$ cat src/rtl/ram_arbiter.sv
// ram_arbiter: round-robin arbiter between two requesters sharing one
// single-port, full-word-write, async-read data RAM. Partial stores are
// turned into read-modify-write sequences.
module ram_arbiter #(
  parameter int depth = 1024,
  localparam int AW = $clog2(depth)
) (
  input  logic          CLK,
  input  logic          RESET,
  input  logic          p0_req,
  input  logic          p0_we,
  input  logic [AW-1:0] p0_addr,
  input  logic [31:0]   p0_wdata,
  input  logic [3:0]    p0_be,
  output logic          p0_gnt,
  output logic          p0_ack,
  output logic [31:0]   p0_rdata,
  input  logic          p1_req,
  input  logic          p1_we,
  input  logic [AW-1:0] p1_addr,
  input  logic [31:0]   p1_wdata,
  input  logic [3:0]    p1_be,
  output logic          p1_gnt,
  output logic          p1_ack,
  output logic [31:0]   p1_rdata,
  output logic          MemWrite,
  output logic          MemRead,
  output logic [AW-1:0] address,
  output logic [31:0]   write_data,
  input  logic [31:0]   read_data
);

  typedef enum logic [1:0] {IDLE, READ, MERGE, WRITE} state_t;

  state_t        state;
  logic          rr_last;
  logic          port_q;
  logic [AW-1:0] addr_q;
  logic [31:0]   wdata_q;
  logic [3:0]    be_q;
  logic [31:0]   rdata_q;

  logic          sel_we;
  logic [AW-1:0] sel_addr;
  logic [31:0]   sel_wdata;
  logic [3:0]    sel_be;

  // Grant only from IDLE and never while reset is held; ties go to the
  // port that was not granted last.
  always_comb begin
    p0_gnt = 1'b0;
    p1_gnt = 1'b0;
    if (!RESET && state == IDLE) begin
      p0_gnt = p0_req && (!p1_req || rr_last);
      p1_gnt = p1_req && (!p0_req || !rr_last);
    end
  end

  // Request fields of whichever port is being granted this cycle.
  always_comb begin
    sel_we    = p1_gnt ? p1_we    : p0_we;
    sel_addr  = p1_gnt ? p1_addr  : p0_addr;
    sel_wdata = p1_gnt ? p1_wdata : p0_wdata;
    sel_be    = p1_gnt ? p1_be    : p0_be;
  end

  // RAM pins: strobes only in active states and forced low under reset.
  always_comb begin
    MemRead    = !RESET && (state == READ || state == MERGE);
    MemWrite   = !RESET && (state == WRITE) && (|be_q);
    address    = addr_q;
    write_data = wdata_q;
  end

  assign p0_rdata = rdata_q;
  assign p1_rdata = rdata_q;

  // Access sequencer: latch on grant, then read, merge and/or write.
  always_ff @(posedge CLK) begin
    if (RESET) begin
      state   <= IDLE;
      rr_last <= 1'b1;
      port_q  <= 1'b0;
      addr_q  <= '0;
      wdata_q <= '0;
      be_q    <= '0;
      rdata_q <= '0;
      p0_ack  <= 1'b0;
      p1_ack  <= 1'b0;
    end else begin
      p0_ack <= 1'b0;
      p1_ack <= 1'b0;
      unique case (state)
        IDLE: begin
          if (p0_gnt || p1_gnt) begin
            port_q  <= p1_gnt;
            rr_last <= p1_gnt;
            addr_q  <= sel_addr;
            wdata_q <= sel_wdata;
            be_q    <= sel_be;
            if (!sel_we)
              state <= READ;
            else if (sel_be == 4'b1111 || sel_be == 4'b0000)
              state <= WRITE;
            else
              state <= MERGE;
          end
        end
        READ: begin
          rdata_q <= read_data;
          p0_ack  <= !port_q;
          p1_ack  <= port_q;
          state   <= IDLE;
        end
        MERGE: begin
          for (int unsigned i = 0; i < 4; i++) begin
            if (!be_q[i])
              wdata_q[8*i +: 8] <= read_data[8*i +: 8];
          end
          be_q  <= '1;
          state <= WRITE;
        end
        WRITE: begin
          p0_ack <= !port_q;
          p1_ack <= port_q;
          state  <= IDLE;
        end
        default: state <= IDLE;
      endcase
    end
  end

endmodule

$ cat config.mk
export PLATFORM = asap7
export DESIGN_NAME = ram_arbiter
export DESIGN_NICKNAME = d
export VERILOG_FILES = /design/src/rtl/ram_arbiter.sv
export SDC_FILE = /design/constraint.sdc
export NUM_CORES = 1
export LEC_CHECK = 0
export ABC_CLOCK_PERIOD_IN_PS = 200
export BUFFER_PORTS_ARGS = -buffer_cell BUFx3_ASAP7_75t_R
export CAP_MARGIN = 20
export CORE_MARGIN = 2
export CORE_UTILIZATION = 40
export CORNER = BC
export DETAILED_ROUTE_END_ITERATION = 8
export PLACE_DENSITY = 0.8
export RECOVER_POWER = 25
export REMOVE_ABC_BUFFERS = 1
export SLEW_MARGIN = 15
export SYNTH_ARGS = -nofsm -noshare
export SYNTH_HDL_FRONTEND = slang
export SYNTH_SLANG_ARGS = --single-unit
$ cat constraint.sdc
# times in ps, capacitances in fF
create_clock -name CLK -period 200 [get_ports CLK]
set_input_delay 10 -clock CLK [delete_from_list [all_inputs] [get_ports CLK]]
set_output_delay 10 -clock CLK [all_outputs]
set_load 1 [all_outputs]
$ cat asap7_excerpts/config.mk
# Some lines of asap7/config.mk
# A value set with ?= is a default, which the design's own settings replace.
export DONT_USE_CELLS          = *x1p*_ASAP7* *xp*_ASAP7*
export DONT_USE_CELLS          += SDF* ICG*
export IO_PLACER_H             ?= M4
export IO_PLACER_V             ?= M5
export MIN_ROUTING_LAYER       ?= M2
export MIN_CLK_ROUTING_LAYER   ?= M4
export MAX_ROUTING_LAYER       ?= M7
$ cat asap7_excerpts/tech.lef
# Some lines of asap7/lef/asap7_tech_1x_201209.lef
LAYER M1
  TYPE ROUTING ;
  DIRECTION VERTICAL ;
  PITCH 0.036 ;
  WIDTH 0.018 ;
END M1
LAYER M2
  TYPE ROUTING ;
  DIRECTION HORIZONTAL ;
  WIDTH 0.018 ;
  PITCH 0.045 0.036 ;
END M2
LAYER M3
  TYPE ROUTING ;
  DIRECTION VERTICAL ;
  PITCH 0.036 ;
  WIDTH 0.018 ;
END M3
LAYER M4
  TYPE ROUTING ;
  DIRECTION HORIZONTAL ;
  PITCH 0.048 ;
  WIDTH 0.024 ;
END M4
LAYER M5
  TYPE ROUTING ;
  DIRECTION VERTICAL ;
  PITCH 0.048 ;
  WIDTH 0.024 ;
END M5
LAYER M6
  TYPE ROUTING ;
  DIRECTION HORIZONTAL ;
  PITCH 0.064 ;
  WIDTH 0.032 ;
END M6
LAYER M7
  TYPE ROUTING ;
  DIRECTION VERTICAL ;
  PITCH 0.064 ;
  WIDTH 0.032 ;
  TYPE ROUTING ;
  DIRECTION VERTICAL ;
END M7
# Some lines of asap7/lef/asap7sc7p5t_28_R_1x_220121a.lef
SITE asap7sc7p5t
  CLASS CORE ;
  SIZE 0.054 BY 0.270 ;
END asap7sc7p5t
$ cat asap7_excerpts/setRC.tcl
# Some lines of asap7/setRC.tcl
# Resistance in kohm and capacitance in fF, per um of wire. Final timing uses extracted values instead.
set_layer_rc -layer M2 -resistance 4.62311E-02 -capacitance 1.84542E-01
set_layer_rc -layer M3 -resistance 3.63251E-02 -capacitance 1.53955E-01
set_layer_rc -layer M4 -resistance 2.03083E-02 -capacitance 1.89434E-01
set_layer_rc -layer M5 -resistance 1.93005E-02 -capacitance 1.71593E-01
set_layer_rc -layer M6 -resistance 1.18619E-02 -capacitance 1.76146E-01
set_layer_rc -layer M7 -resistance 1.25311E-02 -capacitance 1.47030E-01
set_wire_rc -signal -resistance 3.23151E-02 -capacitance 1.73323E-01
set_wire_rc -clock -resistance 5.13971E-02 -capacitance 1.44549E-01
$ cat asap7_excerpts/cells.lib
/* An excerpt, not the whole library; the values are those that the flow read. Cells: for some kinds
   of gate, the type with the most instances after synthesis (run 1). It also covers part of the
   worst setup path after synthesis (run 1). Delay tables are given for some arcs of that path, cut
   to the rows and columns near its slews and loads. Of an arc's conditions, only those that set its
   delay on the path are kept. Units and nominal conditions, the same in each file, are given once.
   Everything else is left out. */
/* asap7/lib/NLDM/asap7sc7p5t_INVBUF_RVT_FF_nldm_220122.lib.gz */
library (asap7sc7p5t_INVBUF_RVT_FF_nldm_211120) {
  delay_model : table_lookup;
  capacitive_load_unit (1,ff);
  leakage_power_unit : "1pW";
  time_unit : "1ps";
  voltage_unit : "1V";
  input_threshold_pct_fall : 50;
  input_threshold_pct_rise : 50;
  nom_temperature : 0;
  nom_voltage : 0.77;
  output_threshold_pct_fall : 50;
  output_threshold_pct_rise : 50;
  slew_lower_threshold_pct_fall : 10;
  slew_lower_threshold_pct_rise : 10;
  slew_upper_threshold_pct_fall : 90;
  slew_upper_threshold_pct_rise : 90;
  operating_conditions (PVT_0P77V_0C) {
    process : 1;
    temperature : 0;
    voltage : 0.77;
  }
  lu_table_template (delay_template_7x7_x1) {
    variable_1 : input_net_transition;
    variable_2 : total_output_net_capacitance;
  }
  cell (BUFx2_ASAP7_75t_R) {
    area : 0.0729;
    leakage_power () {
      value : 86.9786;
    }
    pin (Y) {
      direction : output;
      function : "A";
    }
    pin (A) {
      direction : input;
      capacitance : 0.577042;
    }
  }
  cell (INVx1_ASAP7_75t_R) {
    area : 0.04374;
    leakage_power () {
      value : 32.6162;
    }
    pin (Y) {
      direction : output;
      function : "!A";
      timing () {
        related_pin : "A";
        timing_sense : negative_unate;
        timing_type : combinational;
        cell_rise (delay_template_7x7_x1) {
          index_1 ("5, 10");
          index_2 ("0.72, 1.44");
          values ( \
            "5.14806, 7.10554", \
            "6.61307, 8.77241" \
          );
        }
      }
    }
    pin (A) {
      direction : input;
      capacitance : 0.683716;
    }
  }
}
/* asap7/lib/NLDM/asap7sc7p5t_OA_RVT_FF_nldm_211120.lib.gz */
library (asap7sc7p5t_OA_RVT_FF_nldm_211120) {
  lu_table_template (delay_template_7x7_x1) {
    variable_1 : input_net_transition;
    variable_2 : total_output_net_capacitance;
  }
  cell (OA211x2_ASAP7_75t_R) {
    area : 0.11664;
    leakage_power () {
      value : 109.87;
    }
    pin (Y) {
      direction : output;
      function : "(A1 * B * C) + (A2 * B * C)";
      timing () {
        related_pin : "B";
        timing_sense : positive_unate;
        timing_type : combinational;
        when : "(A1 * A2 * C)";
        cell_fall (delay_template_7x7_x1) {
          index_1 ("5, 10");
          index_2 ("1.44, 2.88");
          values ( \
            "25.5709, 28.4498", \
            "27.1545, 30.0301" \
          );
        }
      }
    }
    pin (A1) {
      direction : input;
      capacitance : 0.541166;
    }
    pin (A2) {
      direction : input;
      capacitance : 0.570419;
    }
    pin (B) {
      direction : input;
      capacitance : 0.437017;
    }
    pin (C) {
      direction : input;
      capacitance : 0.447261;
    }
  }
}
/* asap7/lib/NLDM/asap7sc7p5t_SIMPLE_RVT_FF_nldm_211120.lib.gz */
library (asap7sc7p5t_SIMPLE_RVT_FF_nldm_250407) {
  lu_table_template (delay_template_7x7) {
    variable_1 : input_net_transition;
    variable_2 : total_output_net_capacitance;
  }
  cell (AND3x1_ASAP7_75t_R) {
    area : 0.08748;
    cell_leakage_power : 64.4823;
    leakage_power () {
      value : 64.4823;
    }
    pin (Y) {
      direction : output;
      function : "(A * B * C)";
    }
    pin (A) {
      direction : input;
      capacitance : 0.653322;
    }
    pin (B) {
      direction : input;
      capacitance : 0.612447;
    }
    pin (C) {
      direction : input;
      capacitance : 0.645417;
    }
  }
  cell (AND5x2_ASAP7_75t_R) {
    area : 0.2916;
    pin (Y) {
      direction : output;
      function : "(A * B * C * D * E)";
      timing () {
        related_pin : "E";
        timing_sense : positive_unate;
        timing_type : combinational;
        cell_rise (delay_template_7x7) {
          index_1 ("5, 10, 20, 40");
          index_2 ("5.76, 11.52");
          values ( \
            "35.9003, 44.987", \
            "36.7176, 45.8078", \
            "37.9501, 47.04", \
            "39.7124, 48.8193" \
          );
        }
      }
    }
    pin (A) {
      direction : input;
      capacitance : 1.08663;
    }
    pin (B) {
      direction : input;
      capacitance : 1.0386;
    }
    pin (C) {
      direction : input;
      capacitance : 1.07039;
    }
    pin (D) {
      direction : input;
      capacitance : 1.03709;
    }
    pin (E) {
      direction : input;
      capacitance : 1.02537;
    }
  }
}
/* asap7/lib/NLDM/asap7sc7p5t_SEQ_RVT_FF_nldm_220123.lib */
library (asap7sc7p5t_SEQ_RVT_FF_nldm_220123) {
  lu_table_template (delay_template_7x7) {
    variable_1 : input_net_transition;
    variable_2 : total_output_net_capacitance;
  }
  cell (DFFHQNx1_ASAP7_75t_R) {
    area : 0.2916;
    leakage_power () {
      value : 150.698;
    }
    pin (QN) {
      direction : output;
      function : "IQN";
      timing () {
        related_pin : "CLK";
        timing_sense : non_unate;
        timing_type : rising_edge;
        cell_fall (delay_template_7x7) {
          index_1 ("5, 10");
          index_2 ("0.72, 1.44, 2.88, 5.76");
          values ( \
            "32.221, 35.789, 41.5655, 50.4255", \
            "33.746, 37.3171, 43.095, 51.954" \
          );
        }
      }
    }
    pin (CLK) {
      direction : input;
      capacitance : 0.52201;
    }
    pin (D) {
      direction : input;
      capacitance : 0.62135;
    }
    ff (IQN,IQNN) {
      clocked_on : "CLK";
      next_state : "!D";
    }
  }
}
Word level (Yosys, flattened, before mapping)
Cells that the tools add are included.
{"block": "totals", "register_bits": 84, "inputBits": 130, "output_inout_bits": 112, "elab_cells": 68}
{"block": "classes", "n_eq_ne": 9, "n_mux": 18, "n_bitwise": 1, "n_reduce_logical": 28}
{"op": "32-bit 2-to-1 mux", "count": 2}
{"op": "32-bit case mux with 2 select lines", "count": 1}
{"op": "8-bit 2-to-1 mux", "count": 4}
{"op": "3-bit AND reduction", "count": 4}
{"op": "10-bit 2-to-1 mux", "count": 1}
{"op": "4-bit 2-to-1 mux", "count": 2}
{"op": "2-bit != test, second input constant", "count": 4}
{"op": "4-bit case mux with 2 select lines", "count": 1}
{"op": "1-bit logical AND", "count": 6}
{"op": "2-bit case mux with 3 select lines", "count": 1}
{"op": "1-bit zero test", "count": 5}
{"op": "1-bit logical OR", "count": 5}
{"op": "2-bit equality test, second input constant", "count": 2}
{"op": "4-bit equality test, second input constant", "count": 1}
{"op": "4-bit zero test", "count": 1}
{"op": "1-bit 2-to-1 mux", "count": 4}
{"op": "2-bit 2-to-1 mux", "count": 2}
{"op": "2-bit AND reduction", "count": 2}
{"op": "2-bit OR reduction", "count": 2}
{"op": "4-bit OR reduction", "count": 1}
{"op": "2-bit by 1-bit equality test with 1-bit output, second input constant", "count": 1}
{"op": "2-bit zero test", "count": 1}
{"op": "2-bit by 1-bit != test with 1-bit output, second input constant", "count": 1}
{"op": "2-bit nonzero test", "count": 1}
{"op": "1-bit NOT", "count": 1}

Longest topological paths before layout
Gate-level depths: netlist (run 1).
{"block": "logic_depth", "ltp_word": 11, "mapped_depth": 7, "mapped_depth_nobuf": 6}

Worst setup path before layout (run 1)
Ideal clock, no wire load.
{"block": "synth_path", "kind": "register -> register", "from": "register rr_last", "to": "register addr_q[3] (netlist: address[3])", "setup_ps": 15.2, "t_arrival_ps": 164.3, "required_ps": 184.8, "path_slack_ps": 20.5, "stages_incl_launch_ff": 8, "path_buffers": 1, "path_cell_list": "DFFHQNx1 > NAND2x1 > AND5x2 > BUFx6f > NAND2x1 > OA211x2 > INVx1 > OA211x2"}
{"block": "synth_via", "elab_chain_cells": 6}
{"item": "start, declared", "line": "36", "text": "logic rr_last;"}
{"item": "start signal, assigned", "line": "97", "text": "rr_last <= p1_gnt;"}
{"item": "1-bit zero test", "line": "55", "text": "p1_gnt = p1_req && (!p0_req || !rr_last);"}
{"item": "1-bit logical OR", "line": "55"}
{"item": "1-bit logical AND", "line": "55"}
{"item": "1-bit 2-to-1 mux", "line": "53", "text": "if (!RESET && state == IDLE) begin"}
{"item": "1-bit logical OR", "line": "95", "text": "if (p0_gnt || p1_gnt) begin"}
{"item": "2-bit AND reduction (no line)"}
{"item": "end signal, assigned", "line": "98", "text": "addr_q <= sel_addr;"}
{"item": "end, declared", "line": "38", "text": "logic [AW-1:0] addr_q;"}
Several ways; a longest one is shown, not always the timed one.
A chain may end at the register's enable or synchronous reset.

Worst setup path in the final report (run 1)
{"block": "layout_path", "from": "register state[1]", "to": "output port p0_gnt"}
{"block": "layout_via", "elab_chain_cells": 3}
{"item": "start, declared", "line": "35", "text": "state_t state;"}
{"item": "start signal, assigned", "line": "81", "text": "state <= IDLE;"}
{"item": "start signal, assigned", "line": "102", "text": "state <= READ;"}
{"item": "start signal, assigned", "line": "104", "text": "state <= WRITE;"}
{"item": "2-bit zero test", "line": "53"}
{"item": "1-bit logical AND", "line": "53"}
{"item": "1-bit 2-to-1 mux", "line": "53"}
{"item": "end, declared", "line": "15", "text": "output logic p0_gnt,"}
No other way between the ends.

Cells and area after synthesis (run 1), for the excerpt's cell types
{"lib_cell": "INVx1", "count": 92, "total_area_um2": 4.024}
{"lib_cell": "DFFHQNx1", "count": 84, "total_area_um2": 24.494}
{"lib_cell": "BUFx2", "count": 68, "total_area_um2": 4.957}
{"lib_cell": "OA211x2", "count": 56, "total_area_um2": 6.532}
{"lib_cell": "AND3x1", "count": 43, "total_area_um2": 3.762}
{"lib_cell": "AND5x2", "count": 2, "total_area_um2": 0.583}
{"lib_cell": "types not in the excerpt (23)", "count": 198, "total_area_um2": 21.097}
{"lib_cell": "total", "count": 543, "total_area_um2": 65.450}

Slew, load and delay along the worst setup path after synthesis (run 1)
Ideal clock, no wire load.
{"block": "synth_path_start", "kind": "register -> register", "launch_clock_arrival_ps": 0.0}
{"lib_cell": "DFFHQNx1", "arc": "CLK to QN", "edges": "rise to fall", "input_transition_ps": 0.0, "load_cap_fF": 2.75, "cell_delay_ps": 39.5}
{"lib_cell": "NAND2x1", "arc": "A to Y", "edges": "fall to rise", "input_transition_ps": 24.1, "load_cap_fF": 1.03, "cell_delay_ps": 14.2}
{"lib_cell": "AND5x2", "arc": "E to Y", "edges": "rise to rise", "input_transition_ps": 15.3, "load_cap_fF": 5.26, "cell_delay_ps": 36.6}
{"lib_cell": "BUFx6f", "arc": "A to Y", "edges": "rise to rise", "input_transition_ps": 23.4, "load_cap_fF": 9.26, "cell_delay_ps": 19.4}
{"lib_cell": "NAND2x1", "arc": "B to Y", "edges": "rise to fall", "input_transition_ps": 13.0, "load_cap_fF": 0.43, "cell_delay_ps": 5.8}
{"lib_cell": "OA211x2", "arc": "B to Y", "edges": "fall to fall", "input_transition_ps": 6.9, "load_cap_fF": 0.68, "cell_delay_ps": 24.7}
{"lib_cell": "INVx1", "arc": "A to Y", "edges": "fall to rise", "input_transition_ps": 9.3, "load_cap_fF": 0.44, "cell_delay_ps": 5.6}
{"lib_cell": "OA211x2", "arc": "B to Y", "edges": "rise to rise", "input_transition_ps": 5.9, "load_cap_fF": 0.62, "cell_delay_ps": 18.5}
{"block": "synth_capture", "t_arrival_ps": 164.3, "required_ps": 184.8, "path_slack_ps": 20.5}

==> results.md, run 1 <==
* Status: finished, final reports clean
* CTS tree: built
* Crit path launch type: register
* CTS Buffer Depth at 2
* Synth-to-Final Area Change at 55.6%
* Setup repair after global routing missed its margin: true
* Die ar. at 282 um^2
* Synth Cell Area at 65.5 um^2
* CTS H-tree lvls at 3
* Commonest non-fill, non-tap cell in the layout: BUFx3
* Final worst-path cycle share at 98.8%
* VDD IR-drop max at 7.48 mV
* Dpl hpwl at 1.72 mm
* RePlAce Congestion at 0.576
* Via count at 7210
* Slew @ Worst Pin at 53.7 ps
* Share of layout cells above drive strength 1 at 58.2%
* Number of vias per cell at 7.05
* Routed length on M3 at 1.16 mm
* Shortest period the worst path allows at 198 ps
* I/O Pins at 242
* Leakage at 67.4 nW
* F_max at 5.06 GHz
* Hold WS at 1.78 ps
* M4 wire length at 331 um
* CP max FO at 6
* Clk slew on worst S/H paths at 20 ps
* Skew-Pair Late Insertion Delay at 48 ps
* Core Box Area at 158 um^2
* Non-Filler Instances at 1022
* Mapped Cells at 543
* Worst EP arrival at 188 ps
* Synth warn at 1
* Wl on M2 at 768 um
* Max-Cap Viols at 0
* Placed insts at 820
* Final Hold Viols at 0
* Remaining antenna violation count after routing at 0
* Iter 0 DRT Violations at 226
* Die width at 16.8 um
* Drt total wl at 2.42 mm
* Root buffer cell: BUFx4
* Initial DRT Pass Iterations at 4
* Setup violations, final at 0
* First-pass GRT wire length at 3.52 mm
* GRT overflow at 0
* CP endpoint kind: primary output
* Post-Syn Area per Cell at 0.121 um^2
* Power Density at 18500 mW/mm^2
* Drt wl/cell at 2.37 um
* Chip height at 16.8 um
* Worst slew margin at 83.2%
* Clock tree sinks at 84
* Ant diodes at 0
* Setup WS post-layout at 2.38 ps
* Num CTS Buffers at 9
* Pre-CTS setup slack at -2.12 ps
* Starting Density at 41.5%
* Most frequent cells in the layout: 233 x BUFx3, 201 x BUFx2, 92 x INVx1, 83 x DFFHQNx1, 56 x OA211x2
* GRT Overall Usage at 9.76%
* CP required at 190 ps
* # port buffers at 241
* Hold Crit Class: in -> reg
* Clock skew at 2.75 ps
* Netlist cell types at 29
* Final Max Slew Viols at 0
* Vias in the first global route at 6565
* Row cnt at 46
* Critical path type: reg -> out
* Net count, final at 1055
* Register area share after synthesis at 37.4%
* Yosys reg bits at 84
* DRC Markers at 0
* Largest net degree at the start of global routing at 34
-- cell type report --
class                           instances  area, um^2
Multi-Input combinational cell        285        30.8
Timing Repair Buffer                  449        37.5
Sequential cell                        84        24.5
Clock buffer                           12        1.66
Inverter                               96        4.33
Fill cell                             743        55.8
Tap cell                               92        2.68
Clock inverter                          4       0.335
-- worst paths after layout --
check	depth (start not counted)	slack, ps	to	startpoint
max reg2reg	8	5	write_data[6]$_SDFFE_PP0P_	state[0]$_SDFFE_PP0P_
min	4	2	write_data[15]$_SDFFE_PP0P_	p1_wdata[15]
max	4	2	p0_gnt	state[1]$_SDFFE_PP0P_
min reg2reg	1	38	p0_ack$_SDFF_PP0_	port_q$_SDFFE_PP0P_
-- critical path, stage by stage (launching register included) --
cell	delay, ps
DFFHQNx2	56
BUFx3	18
AND5x2	32
BUFx6f	18
BUFx6f	12
-- power breakdown --
| part | switching (mW) | internal (mW) |
|---|---|---|
| registers | 0.0231 | 0.725 |
| logic | 0.283 | 0.388 |
| clock network | 0.239 | 0.227 |
| total | 0.545 | 1.34 |
-- stage by stage --
step           instance area, um^2  setup TNS, ps  power, mW  utilization (%)
2_1_floorplan                 59.1         -12485       1.07                -
3_3_place_gp                  85.2              0       1.33             54.1
3_5_place_dp                  85.2          -25.3       1.34             54.1
4_1_cts                        101         -0.793       1.88             64.0
5_1_grt                        102          -7.85       1.93             64.6
6_report                       102              0       1.88             64.6
-- Yosys cell counts --
master	instances	share of area [%]
NAND2x2	1	0.22
NOR2x1	1	0.13
BUFx5	1	0.18
AND5x2	2	0.89
BUFx2	68	7.6
AO221x1	32	7.1
OA21x2	2	0.31
INVx3	1	0.11
AOI21x1	9	1.6
BUFx4f	1	0.18
OR4x1	3	0.47
NAND2x1	15	2.0
BUFx3	5	0.67
AND3x1	43	5.7
AND3x2	1	0.16
DFFHQNx1	84	37
OR3x1	41	5.5
OAI21x1	1	0.18
BUFx6f	5	1.1
AO21x1	37	4.9
AO32x1	32	5.7
NOR2x2	1	0.22
AOI211x1	1	0.27
OA211x2	56	10
INVx1	92	6.1
AND2x2	2	0.27
AND3x4	1	0.31
AND4x1	2	0.31
INVx2	3	0.27
-- state kept, by name, indices dropped and copies added, names as in the netlist --
signal and cells:
p0_ack 1, p1_ack 1, write_data 32, address 10
rr_last 1, port_q 1, be_q 4, p0_rdata 32
state 2
-- timing repair --
action                                  in CTS  in global routing
hold endpoints to repair                    82                  2
setup buffers                                9                  8
pin swaps                                    1                  6
gates resized for setup                     18                 11
hold buffers                               162                  1
endpoints found under the setup margin       5                 37
cloned                                       3                  3
-- cell families after synthesis --
family / synth area share, %
simple gates: 16.2
flops: 37.4
compound gates: 30.1
buf+inv: 16.2
-- per-layer routing --
layer | GRT usage [%] | up-vias | part of all wire, %
M1 | - | 2681 | -
M2 | 18.4 | 3652 | 32
M3 | 20.6 | 697 | 48
M4 | 4.15 | 180 | 14
M5 | 4.19 | 0 | 6.7
M6 | 0 | 0 | 0
M7 | 0 | - | 0
Power figures use the tool's default switching activity.
==> inputs of run 2 (changes only) <==
CAP_MARGIN = 40   (was 20)
RECOVER_POWER = default   (was 25)
==> results.md, run 2 (synthesized netlist as in run 1, its figures left out) <==
* Drt total wl at 2.42 mm
* Max-Cap Viols at 0
* Clk slew on worst S/H paths at 22 ps
* CP max FO at 6
* # port buffers at 241
* CP most frequent cell: BUFx6f
* Row cnt at 46
* Fill count at 726
* Power Density at 18500 mW/mm^2
* I/O Pins at 242
* Wl on M2 at 753 um
* CP endpoint kind: primary output
* Flop-to-flop setup slack at 5 ps
* GRT overflow at 0
* Drt wl/cell at 2.37 um
* Chip height at 16.8 um
* F_max at 5.04 GHz
* CTS Buffer Depth at 2
* Final Util at 64.9%
* RePlAce Congestion at 0.576
* Critical path type: reg -> out
* Largest net degree at the start of global routing at 34
* Net count, final at 1055
* Critical path cell sequence: BUFx3 > AND5x2 > BUFx6f > BUFx6f
* Num CTS Buffers at 9
* CTS tree: built
* Final Hold Viols at 0
* Skew-Pair Late Insertion Delay at 48 ps
* Slew @ Worst Pin at 54.4 ps
* Via count at 7194
* Setup violations, final at 0
* Clock tree sinks at 84
* CTS H-tree lvls at 3
* Dpl hpwl at 1.72 mm
* Ant diodes at 0
* M4 wire length at 337 um
* Most frequent cells in the layout: 269 x BUFx3, 165 x BUFx2, 92 x INVx1, 83 x DFFHQNx1, 56 x OA211x2
* Setup repair after global routing missed its margin: true
* Routed length on M3 at 1.16 mm
* Vias in the first global route at 6565
* Status: finished, final reports clean
* Hold WS at 2.19 ps
* DRC Markers at 0
* Remaining antenna violation count after routing at 0
* Commonest non-fill, non-tap cell in the layout: BUFx3
* Slowest CP cell: DFFHQNx2
* Worst EP arrival at 188 ps
* Cell count of the worst reg-to-reg path at 8
* Worst slew margin at 83.0%
* Crit path launch type: register
* Hold EP: address[1]$_SDFFE_PP0P_
* GRT Overall Usage at 9.76%
* Number of vias per cell at 7.04
* Final worst-path cycle share at 99.1%
* Final Max Slew Viols at 0
* Leakage at 68.4 nW
* Initial DRT Pass Iterations at 5
* Reg-to-Reg End: write_data[3]$_SDFFE_PP0P_
* Hold Crit Class: in -> reg
* Shortest period the worst path allows at 198 ps
* Share of layout cells above drive strength 1 at 58.2%
* VDD IR-drop max at 7.49 mV
* Core Box Area at 158 um^2
* Die width at 16.8 um
* Starting Density at 41.5%
* Clock skew at 2.61 ps
* Die ar. at 282 um^2
* Root buffer cell: BUFx4
* Hold depth at 4
* First-pass GRT wire length at 3.52 mm
* CP max stage delay at 56 ps
* Hold Startpoint: p1_addr[1]
* Iter 0 DRT Violations at 195
* CP required at 190 ps
* Max layer used: M6
* Reg2Reg Launch Point: state[0]$_SDFFE_PP0P_
* Synth-to-Final Area Change at 56.4%
==> run 2: where the power goes <==
part	switching (mW)	leakage, nW	internal (mW)
logic	0.284	53.0	0.398
clock network	0.238	1.66	0.227
registers	0.0231	13.7	0.725
total	0.545	68.4	1.35
==> run 2: through the flow <==
stage | power, mW | setup WS (ps) | TNS (ps) | area (um^2) | std cells
2_1_floorplan | 1.07 | -173 | -12485 | 59.1 | 463
3_3_place_gp | 1.33 | 2.24 | 0 | 85.2 | 820
3_5_place_dp | 1.34 | -2.12 | -25.3 | 85.2 | 820
4_1_cts | 1.88 | -0.793 | -0.793 | 101 | 1010
6_report | 1.89 | 1.70 | 0 | 102 | 1022
5_1_grt | 1.94 | -4.65 | -7.85 | 102 | 1022
==> run 2: metal layers <==
layer	up-vias	global-route usage (%)
M7	-	0
M6	0	0
M5	3	4.19
M4	174	4.15
M3	699	20.6
M2	3637	18.4
M1	2681	-
==> run 2: worst max path at each step <==
stage / start / end
after floorplan: state[1]$_SDFFE_PP0P_ / address[0]$_SDFFE_PP0P_
after detailed placement: state[1]$_SDFFE_PP0P_ / write_data[8]$_SDFFE_PP0P_
after global routing: state[0]$_SDFFE_PP0P_ / MemRead
after CTS: state[0]$_SDFFE_PP0P_ / p0_gnt
after global placement: state[1]$_SDFFE_PP0P_ / write_data[9]$_SDFFE_PP0P_
final: state[1]$_SDFFE_PP0P_ / p0_gnt
==> run 2: critical path: cells and delay by family (launching register included) <==
| family | cells | cell delay [ps] |
|---|---|---|
| buffers and inverters | 3 | 49 |
| AND/OR/NAND/NOR | 1 | 33 |
| flip-flops | 1 | 56 |
==> run 2: area by class of cell <==
| class | count | area, um^2 | share of cell area [%] |
|---|---|---|---|
| Clock inverter | 4 | 0.335 | 0.328 |
| Tap cell | 92 | 2.68 | 2.62 |
| Inverter | 96 | 4.33 | 4.23 |
| Timing Repair Buffer | 449 | 38.0 | 37.2 |
| Sequential cell | 84 | 24.5 | 23.9 |
| Multi-Input combinational cell | 285 | 30.8 | 30.1 |
| Clock buffer | 12 | 1.66 | 1.62 |
==> run 2: repair_timing <==
action	4_1_cts	5_1_grt
setup buffers	9	8
gates cloned	3	3
gates resized for setup	18	11
hold buffers	162	1
endpoints found under the hold margin	82	2
pin swaps	1	6
endpoints found under the setup margin	5	37
==> inputs of run 3 (changes only) <==
==> constraint.sdc (replaced) <==
# times in ps, capacitances in fF
create_clock -name CLK -period 200 [get_ports CLK]
set_input_delay 0 -clock CLK [delete_from_list [all_inputs] [get_ports CLK]]
set_output_delay 0 -clock CLK [all_outputs]
set_load 1 [all_outputs]
==> results.md, run 3 (synthesized netlist as in run 1, its figures left out) <==
* Total power at 1.98 mW
* Drt total wl at 2.54 mm
* Worst EP arrival at 235 ps
* Ant diodes at 0
* Num CTS Buffers at 9
* Clock power frac at 25.8%
* Final Max Slew Viols at 0
* CTS Buffer Depth at 2
* Dpl hpwl at 1.71 mm
* Max-Cap Viols at 0
* Synth-to-Final Area Change at 66.0%
* GRT overflow at 0
* Via count at 7572
* Fill count at 719
* Skew-Pair Late Insertion Delay at 48 ps
* CP endpoint kind: register
* Power Density at 18200 mW/mm^2
* Crit path launch type: register
* Share of layout cells above drive strength 1 at 62.0%
* Drt wl/cell at 2.27 um
* Flop-to-flop setup slack at 6 ps
* Clock skew at 2.60 ps
* Worst slew margin at 75.8%
* CP max FO at 13
* Iter 0 DRT Violations at 233
* Chip height at 16.8 um
* Most frequent cells in the layout: 277 x BUFx2, 262 x BUFx3, 92 x INVx1, 83 x DFFHQNx1, 56 x OA211x2
* VDD IR-drop max at 6.44 mV
* I/O Pins at 242
* Row cnt at 46
* Shortest period the worst path allows at 194 ps
* Comb pwr share at 36.3%
* Leakage at 71.9 nW
* Setup violations, final at 0
* Commonest non-fill, non-tap cell in the layout: BUFx2
* Clk slew on worst S/H paths at 19 ps
* Fin area at 109 um^2
* Core Box Area at 158 um^2
* CTS H-tree lvls at 3
* Clock tree sinks at 84
* CP required at 241 ps
* Largest net degree at the start of global routing at 58
* Root buffer cell: BUFx4
* P_sw at 544 uW
* # port buffers at 241
* RePlAce Congestion at 0.553
* CTS tree: built
* Net count, final at 1151
* Remaining antenna violation count after routing at 0
* Die width at 16.8 um
* DRC Markers at 0
* Die ar. at 282 um^2
* Internal power at 1.43 mW
* Post-DP Area at 85.4 um^2
* Final Hold Viols at 0
* Slew @ Worst Pin at 77.3 ps
* F_max at 5.15 GHz
* Final worst-path cycle share at 97.1%
* GRT Overall Usage at 9.50%
* Net Sw Frac at 27.5%
* Status: finished, final reports clean
* Initial DRT Pass Iterations at 4
* Final Util at 69.0%
* Starting Density at 41.5%
* Number of vias per cell at 6.77
* Critical path type: reg -> reg
* Hold Crit Class: in -> reg
* Sequential share of power at 37.9%
* Vias in the first global route at 6654
* First-pass GRT wire length at 3.43 mm
==> run 3: cell count changes in the layout (fill, tap and decap cells not counted), moves of 2 or more <==
cell     change
BUFx2      +112
BUFx3        -7
BUFx12       +4
BUFx12f      -3
BUFx6f       -3
AND3x1       +2
AND3x2       -2
BUFx4        -2
INVx6        -2
==> run 3: cell type report <==
class	instances	area, um^2	share of cell area [%]
clock inverters	1	0.0729	0.0671
multi-input cells	283	30.4	28.0
repair buffers	547	44.5	41.0
flip-flops and latches	84	24.5	22.6
clock buffers	15	2.16	1.99
well taps	92	2.68	2.47
inverters	96	4.29	3.94
==> run 3: metal layers <==
layer	share of wire (%)	wire, um	track usage [%]	up-vias
M1	-	-	-	2869
M2	31	780	18.0	3867
M3	49	1240	19.4	653
M4	12	317	3.69	181
M5	7.8	198	5.28	2
M6	0	0	0	0
M7	0	0	0	-
==> run 3: path summary, 6_finish.rpt <==
kind,start,endpoint,cells past startpoint
hold / removal,p1_wdata[30],write_data[30]$_SDFFE_PP0P_,5
setup reg to reg,rr_last$_SDFFE_PP1P_,state[0]$_SDFFE_PP0P_,7
hold reg to reg,port_q$_SDFFE_PP0P_,p0_ack$_SDFF_PP0_,1
setup / recovery,rr_last$_SDFFE_PP1P_,state[0]$_SDFFE_PP0P_,7
==> run 3: power groups by stage <==
stage	Combinational, mW	Clock, mW	Sequential [mW]
after floorplan	0.290	0	0.783
after global placement	0.555	0	0.772
after detailed placement	0.562	0	0.773
after CTS	0.651	0.512	0.749
after global routing	0.745	0.530	0.751
final	0.717	0.511	0.749
==> run 3: worst max-delay path, cell delays in order (launching register included) <==
cell and delay (ps):
DFFHQNx1 46, OA21x2 35, NAND2x2 26, BUFx6f 21, AOI21x1 8, BUFx2 16, OA211x2 25, NOR2x2 7
==> run 3: stage by stage <==
step / std cells / setup TNS (ps) / setup slack (ps) / hold slack, ps
floorplan: 463 / -12445 / -173 / -4.74
global placement: 820 / 0 / 8.85 / 19.0
detailed placement: 820 / 0 / 3.69 / 19.9
CTS: 1007 / 0 / 1.91 / -21.3
global route: 1118 / -1.36 / -1.02 / -0.753
finish: 1118 / 0 / 5.82 / 1.43
==> run 3: repair_timing <==
item,CTS,global route
hold buffers,169,107
resized for setup,2,5
hold endpoints to repair,83,53
setup buffers,2,3
cloned,0,1
pin swaps,0,1
endpoints found under the setup margin,1,9
